[src/rtl/store_match.sv]
// Combinational lookup of one store against the expected-store table.
//   dataadr, writedata   the store being checked
//   tbl_addr, tbl_data   expected (address, data) per entry
//   hits                 entries already matched in this run
//   match_oh             one-hot: the entry this store legally hits (lowest index wins)
//   addr_hit             store address equals some entry address
//   data_hit             store address and data both equal some entry
// When ORDERED is set, an entry is only legal once every lower entry has been hit.
module store_match #(
  parameter int WIDTH   = 32,
  parameter int NCHECK  = 4,
  parameter bit ORDERED = 1'b1
) (
  input  logic [WIDTH-1:0]  dataadr,
  input  logic [WIDTH-1:0]  writedata,
  input  logic [WIDTH-1:0]  tbl_addr [NCHECK],
  input  logic [WIDTH-1:0]  tbl_data [NCHECK],
  input  logic [NCHECK-1:0] hits,
  output logic [NCHECK-1:0] match_oh,
  output logic              addr_hit,
  output logic              data_hit
);

  logic [NCHECK-1:0] a_eq;
  logic [NCHECK-1:0] d_eq;
  logic [NCHECK-1:0] legal;
  logic              prefix_hit;

  // NOTE: every output of a combinational block gets a default before any
  // conditional code. Without that default, synthesis infers a latch.
  always_comb begin
    a_eq = '0;
    d_eq = '0;
    for (int i = 0; i < NCHECK; i++) begin
      a_eq[i] = (tbl_addr[i] == dataadr);
      d_eq[i] = (tbl_data[i] == writedata);
    end
  end

  // prefix_hit is true while all entries below i are already hit. That
  // condition is the in-order requirement.
  always_comb begin
    legal      = '0;
    prefix_hit = 1'b1;
    for (int i = 0; i < NCHECK; i++) begin
      legal[i]   = a_eq[i] && d_eq[i] && !hits[i] && (!ORDERED || prefix_hit);
      prefix_hit = prefix_hit && hits[i];
    end
  end

  // Scan from the top down so that the lowest legal index overwrites the rest.
  // This resolves duplicate table entries.
  always_comb begin
    match_oh = '0;
    for (int i = NCHECK - 1; i >= 0; i--) begin
      if (legal[i]) begin
        match_oh    = '0;
        match_oh[i] = 1'b1;
      end
    end
  end

  assign addr_hit = |a_eq;
  assign data_hit = |(a_eq & d_eq);

endmodule

[config.mk]
export PLATFORM = ihp-sg13g2
export DESIGN_NAME = store_match
export DESIGN_NICKNAME = d
export VERILOG_FILES = /design/src/rtl/store_match.sv
export SDC_FILE = /design/constraint.sdc
export NUM_CORES = 1
export LEC_CHECK = 0
export ABC_AREA = 1
export BUFFER_PORTS_ARGS = -buffer_cell sg13g2_buf_2
export CELL_PAD_IN_SITES_DETAIL_PLACEMENT = 1
export CELL_PAD_IN_SITES_GLOBAL_PLACEMENT = 1
export CORE_MARGIN = 20
export CORE_UTILIZATION = 30
export DETAILED_ROUTE_END_ITERATION = 16
export PLACE_DENSITY = 0.95
export SETUP_SLACK_MARGIN = 0.15
export SLEW_MARGIN = 25
export SYNTH_ARGS = -nofsm -noshare
export SYNTH_HDL_FRONTEND = slang
export SYNTH_SLANG_ARGS = --single-unit
[constraint.sdc]
create_clock -name vclk -period 1.7
set_input_delay 0.085 -clock vclk [all_inputs]
set_output_delay 0.085 -clock vclk [all_outputs]
set_load 0.05 [all_outputs]
After elaboration in Yosys (flattened, before gate mapping)
Index checks and enable logic that the tools add are counted.

cells by class
  mux-type cells = 4
  reduce and logical (&&, ||, !) cells = 19
  shifts and indexed selects = 0
  order comparisons = 0
  eq/ne operators = 8
  $add $sub $neg = 0
  div/mod/pow operators = 0
  multipliers = 0
  bitwise operators = 1

operators with widths
  cell                 number
  $eq A32 B32 Y1       8
  $mux W4              4
  $logic_and A1 B1 Y1  13
  $reduce_or A4 Y1     2
  $and A4 B4 Y4        1
  $logic_not A1 Y1     4

word-level totals
  RAM bits = 0
  flip-flop bits (word level) = 0
  memories = 0
  ROM bits = 0
  latch bits = 0
  logic and storage cells = 32

Depth between registers and ports, before layout
Gate-level depths: netlist (run 1).

  word-level depth = 8
  mapped depth = 9
  depth with buffers taken out = 9

Least setup slack after synthesis (run 1)
Ideal clock, no wire load.

  kind = input -> output
  from = input port dataadr[4]
  to = output port match_oh[0]
  slack = 629 ps
  required time = 1615 ps
  data arrival time = 986 ps
  buffers on the path = 0
  stages on the path = 7
  cell sequence = xnor2_1 -> nand2_1 -> nor2_2 -> nand2_2 -> nor2_2 -> nand2_2 -> nor3_1

between the ends
  word-level cells in the longest chain between the ends = 7
  elaborated cells between the ends (all ways) = 14
  classes of those cells = eq/ne: 3; mux: 3; reduce/logical: 8

ends and longest elaborated chain
  what                               RTL line  source
  start: declaration                 14        input logic [WIDTH-1:0] dataadr,
  $eq A32 B32 Y1                     35        a_eq[i] = (tbl_addr[i] == dataadr);
  $logic_and A1 B1 Y1 (3 in series)  46        legal[i] = a_eq[i] && d_eq[i] && !hits[i] && (!ORDERED || prefix_hit);
  $mux W4 (2 in series)              56        if (legal[i]) begin
  $mux W4 *                          56
  end: declaration                   19        output logic [NCHECK-1:0] match_oh,

Every way passes the cells marked *; elsewhere a longest branch is shown, timed or not.

Worst setup path after layout (run 1)
  from = input port writedata[23]
  to = output port data_hit

between the ends
  word-level cells in the longest chain between the ends = 3
  elaborated cells between the ends (all ways) = 6
  classes of those cells = eq/ne: 4; bitwise: 1; reduce/logical: 1

ends and longest elaborated chain
  what                RTL line  source
  start: declaration  15        input logic [WIDTH-1:0] writedata,
  $eq A32 B32 Y1      36        d_eq[i] = (tbl_data[i] == writedata);
  $and A4 B4 Y4 *     64        assign data_hit = |(a_eq & d_eq);
  $reduce_or A4 Y1 *  64
  end: declaration    21        output logic data_hit

Marked as above.

==> results of run 1 <==
==> cell usage after synthesis <==
library cell | instances | area, um2
inv_1 | 2 | 10.89
nand2_1 | 144 | 1045
nand2_2 | 18 | 196.0
nand3_1 | 1 | 9.072
nand3b_1 | 1 | 12.70
nand4_1 | 1 | 10.89
nor2_1 | 52 | 377.4
nor2_2 | 27 | 293.9
nor3_1 | 1 | 9.072
nor3_2 | 8 | 130.6
nor4_2 | 2 | 43.55
xnor2_1 | 242 | 3513
xor2_1 | 14 | 203.2
==> per-layer routing <==
layer   GRT usage [%]  part of all wire, %
Metal2          26.70                   57
Metal4        0.09915                  1.6
Metal5              0                    0
Metal3          15.56                   42
==> worst max-delay path, delay by kind of cell <==
family	cells	cell delay (ns)
buffers and inverters	2	0.25
xor gates and xnor gates	1	0.11
and+or+nand+nor	8	0.62
==> final timing paths <==
path	endpoint	cells past startpoint	slack, ns	start
max	data_hit	11	0.56	writedata[23]
min	match_oh[0]	3	0.43	hits[0]
==> power by group through the flow <==
stage | clock (mW) | sequential, mW | combinational (mW)
2_1_floorplan | 0 | 0 | 0.367
5_1_grt | 0 | 0 | 0.849
3_5_place_dp | 0 | 0 | 0.775
4_1_cts | 0 | 0 | 0.779
3_3_place_gp | 0 | 0 | 0.748
==> placed cells by master, fill, tap and decap left out <==
master    count
buf_2       330
xnor2_1     242
nand2_1     144
nor2_1       52
nor2_2       27
nand2_2      18
xor2_1       14
nor3_2        8
inv_1         2
nor4_2        2
nor3_1        1
nand3_1       1
nand4_1       1
nand3b_1      1
==> through the flow <==
step | cells | util [%] | total power, mW | setup slack, ns
global route | 843 | 46.71 | 0.8491 | 0.4610
floorplan | 513 | - | 0.3673 | 0.6292
finish | 843 | 46.71 | 0.7770 | 0.5573
detailed placement | 843 | 46.71 | 0.7753 | 0.5488
CTS | 843 | 46.71 | 0.7788 | 0.5396
global placement | 843 | 46.71 | 0.7481 | 0.5323
==> logic make-up after synthesis <==
group	after synthesis
XOR/XNOR	256
buffers and inverters	2
AND/OR/NAND/NOR	255
==> final cells by class <==
| cell class | instances | share of cell area, % |
|---|---|---|
| inverters | 2 | 0.1230 |
| multi-input cells | 511 | 66.04 |
| repair buffers | 330 | 33.83 |
==> qor.yml, run 1 <==
status: "finished clean"
final_cell_area_mm2: 0.008849
vdd_ir_drop_max_uv: 1437
coreArea_mm2: 0.01894
worstSetupPathType: "in2out"
fmax_mhz: 875.1
grt_first_pass_wirelength_um: 35430
crit_chain: "buf_2, xnor2_1, nand2_1, nor2_1, nand2_1, nor2_1, nand2_2, nor2_2, nor2_2, nand2_2, buf_2"
cts_setup_buffers: 0
min_path_type: "in2out"
io_buffers: 330
crit_arrival_ns: 1.06
synth.avg_cell_area_um2: 11.41
cpPeakStageDelay_ns: 0.15
slew_violations: 0
maxSlewHeadroom_pct: 94.15
vias: 4084
synth_comb_area_leader: "XOR/XNOR gates"
ioPinCount: 330
initial_core_util_pct: 30.91
grt_overflow_total: 0
synth_simple_gate_area_share_pct: 36.35
nClkBuffers: 0
metal2Wirelength_um: 14830
antenna_found_initial: 0
drive_gt1_share_pct: 45.67
crit_path_start_kind: "primary input"
drv_fanout: 0
p_seq_uw: 0
nFlopsAndLatches: 0
power_frac_seq_pct: 0
p_int_uw: 431.6
drt_pass1_iterations: 4
powerComb_uw: 777
combPwrFrac_pct: 99.9
die_h_um: 179.7
power.share.switching_pct: 44.38
synth_seq_area_share_pct: 0
route.detailed.drc: 0
cp_max_fo: 4
crit_slowest_cell: "buf_2"
power.switching_uw: 344.9
end_kind: "primary output"
leakagePower_nw: 580.2
synth_warnings: 0
power.group.top: "combinational cells"
synth_compound_area_share_pct: 0
ctsHoldBuffers: 0
wl_metal4_um: 406
fin_crit_ns: 1.143
diodes: 0
wl_per_cell_um: 31.02
dpl_cell_area_mm2: 0.008849
ys_types: 13
die_w_um: 179.7
timing.final.hold_violations: 0
drt-total-wl_um: 26150
whs_ns: 0.4338
wl_metal3_um: 10910
setup_viol: 0
max_cap_violations: 0
syn_inst: 513
nWellTaps: 0
rows: 36
grt_start_max_net_pins: 5
multiInputGateArea_mm2: 0.005844
netlist_area_mm2: 0.005855
grt_util_all_layers_pct: 10.27
cellPowerDensity_mw_per_mm2: 87.81
fill_cells: 1573
viasPerCell: 4.845
nets: 1169
grt_pass1_vias: 4487
period_share_pct: 67.22
synth_mux_area_share_pct: 0
seq_area_um2: 0
required_ns: 1.62
synthXorXnorAreaFrac_pct: 63.46
gp_congestion: 0.6253
detail-route-antenna-nets: 0
areaGrowthSynthToFinish_pct: 51.13
dieArea_mm2: 0.03229
finalSetupTns_ns: 0
synth_nets: 837
rsz0062_at_grt: "no"
hpwlAfterDp_um: 24920
max_slew.worst_pin.slew_ns: 0.1468
drtIter0Drc: 169
post_cts_resized: 0
Note: power is estimated with default switching activity, not from simulation.
==> run 2, diff against run 1 <==
Settings changed: CORE_UTILIZATION 30 to 26, PLACE_DENSITY 0.95 to 0.88.
Clock period 1.7 ns to 1 ns, I/O delays scaled along.
==> run 2 against run 1 <==
The flow now finishes with violations (setup timing). Highest routed layer unchanged. Setup slack got worse by 0.58 ns. Die area rose by 12%. Non-clock buffer count rose by 21.
==> qor.yml, run 2 (synthesized netlist as in run 1, its figures left out) <==
status: "finished with violations"
violations: "setup timing"
ioPinCount: 330  # unchanged
min_path_type: "in2out"
max_slew.worst_pin.slew_ns: 0.1598  # +0.01308 ns
cellPowerDensity_mw_per_mm2: 153.7  # +75%
nClkBuffers: 0  # unchanged
max_cap_violations: 0  # unchanged
dpl.cell_count: 862  # +2.3%
whs_path_depth: 3  # unchanged
power_frac_seq_pct: 0  # unchanged
fin_total_pwr_mw: 1.533  # +97%
final_cell_mix: "294 x buf_2, 242 x xnor2_1, 112 x nand2_1, 63 x nor2_2, 50 x nand2_2"
io_buffers: 330  # unchanged
worstSetupPathType: "in2out"
hpwlAfterDp_um: 25470  # +2.2%
cp_max_fo: 3  # -1
final_cell_area_mm2: 0.009968  # +13%
initial_core_util_pct: 27.22  # -3.7 points
vias: 4204  # +2.9%
dpl_cell_area_mm2: 0.009019  # +1.9%
power.switching_uw: 659.9  # +91%
grt_overflow_total: 0  # unchanged
use_metal2_pct: 26.38  # -0.31 points
period_share_pct: 102.1
powerComb_mw: 1.53  # +97%
grt_first_pass_wirelength_um: 38560  # +8.8%
drv_fanout: 0  # unchanged
gp_congestion: 0.6265  # +0.19%
final_common_cell: "buf_2"
die_w_um: 190.1  # +5.8%
grt_pass1_vias: 4685  # +4.4%
nWellTaps: 0  # unchanged
required_ns: 0.95  # -0.67 ns
drive_gt1_share_pct: 53.47  # +7.8 points
timing.final.hold_violations: 0  # unchanged
utilization_pct: 46.34  # -0.38 points
fill_cells: 1671  # +6.2%
crit_path_start_kind: "primary input"
grt_util_all_layers_pct: 9.890  # -0.38 points
crit_top_cell: "nand2_2"
cpPeakStageDelay_ns: 0.17  # +0.02 ns
rsz0062_at_grt: "yes"
p_seq_uw: 0
end_kind: "primary output"
drtIter0Drc: 193  # +14%
multiInputGateArea_mm2: 0.006098  # +4.3%
viasPerCell: 4.866  # +0.44%
setup_viol: 1  # +1
worst_slack_ns: -0.02065  # -0.5779 ns
use_metal4_pct: 0.2596  # +0.16 points
maxSlewHeadroom_pct: 93.63  # -0.52 points
hold_end: "match_oh[1]"
nets: 1190  # +1.8%
fmax_mhz: 979.8
crit_slowest_cell: "nor4_2"
finalSetupTns_ns: -0.02065  # -0.02065 ns
diodes: 0  # unchanged
final_cell_count_no_fill: 864  # +2.5%
leakagePower_nw: 702.3  # +21%
power.group.top: "combinational cells"
crit_chain: "buf_16, buf_8, xnor2_1, nand2_2, nor2_2, nand2_2, nor2_2, nand2_2, nor4_2, buf_8"
wl_per_cell_um: 32.77  # +5.6%
antenna_found_initial: 0  # unchanged
detail-route-antenna-nets: 0  # unchanged
areaGrowthSynthToFinish_pct: 70.25
power.share.switching_pct: 43.06  # -1.3 points
drt-total-wl_um: 28310  # +8.3%
vdd_ir_drop_max_uv: 5313  # +270%
post-place-ws_ns: -0.1707  # -0.7195 ns
min_from: "hits[1]"
slew_violations: 0  # unchanged
p_int_uw: 871.9  # +100%
route.detailed.drc: 0  # unchanged
drt_pass1_iterations: 4  # unchanged
die_h_um: 190.1  # +5.8%
whs_ns: 0.3145  # -0.1193 ns
grt_start_max_net_pins: 5  # unchanged
coreArea_mm2: 0.02151  # +14%
fin_crit_ns: 1.021
nFlopsAndLatches: 0  # unchanged
rows: 38  # +5.6%
dieArea_mm2: 0.03612  # +12%
seq_area_um2: 0  # unchanged
grt-busiest-layer: "Metal2"
crit_arrival_ns: 0.97  # -0.09 ns
grtUsagemetal3_pct: 14.36  # -1.2 points
ctsHoldBuffers: 0  # unchanged
combPwrFrac_pct: 100.0  # about the same
-- run 2: power by group through the flow --
stage	combinational, mW	sequential (mW)	clock [mW]
after global routing	1.66	0	0
after CTS	1.44	0	0
after detailed placement	1.34	0	0
after global placement	1.30	0	0
after floorplan	0.624	0	0
-- run 2: critical path: cells and delay by family --
| family | cells | cell delay [ns] |
|---|---|---|
| AND/OR/NAND/NOR | 6 | 0.55 |
| XOR/XNOR | 1 | 0.11 |
| buffers and inverters | 3 | 0.26 |
-- run 2: final cells by class --
| cell class | instances | area share (%) |
|---|---|---|
| Inverter | 2 | 0.1092 |
| Multi-Input combinational cell | 511 | 61.18 |
| Timing Repair Buffer | 351 | 38.71 |
-- run 2: how the worst max path moves through the flow --
stage / startpoint / end / slack (ns) / depth (start not counted)
2_1_floorplan: dataadr[4] / match_oh[1] / 0.11 / 7
3_3_place_gp: writedata[26] / data_hit / -0.16 / 12
6_report: writedata[26] / match_oh[3] / -0.02 / 10
4_1_cts: tbl_data[75] / match_oh[1] / -0.08 / 9
3_5_place_dp: writedata[26] / match_oh[3] / -0.17 / 10
5_1_grt: tbl_data[75] / data_hit / -0.10 / 12
-- run 2: what timing repair did --
action	4_1_cts	5_1_grt
hold endpoints to repair	0	0
pin swaps	48	52
setup buffers	1	1
setup endpoints to repair	6	6
gates resized for setup	78	61
-- run 2: metal layers --
layer / vias up / wire length [um]
Metal5: - / 0
Metal4: 0 / 779
Metal3: 68 / 11270
Metal2: 1873 / 16270
Metal1: 2263 / -
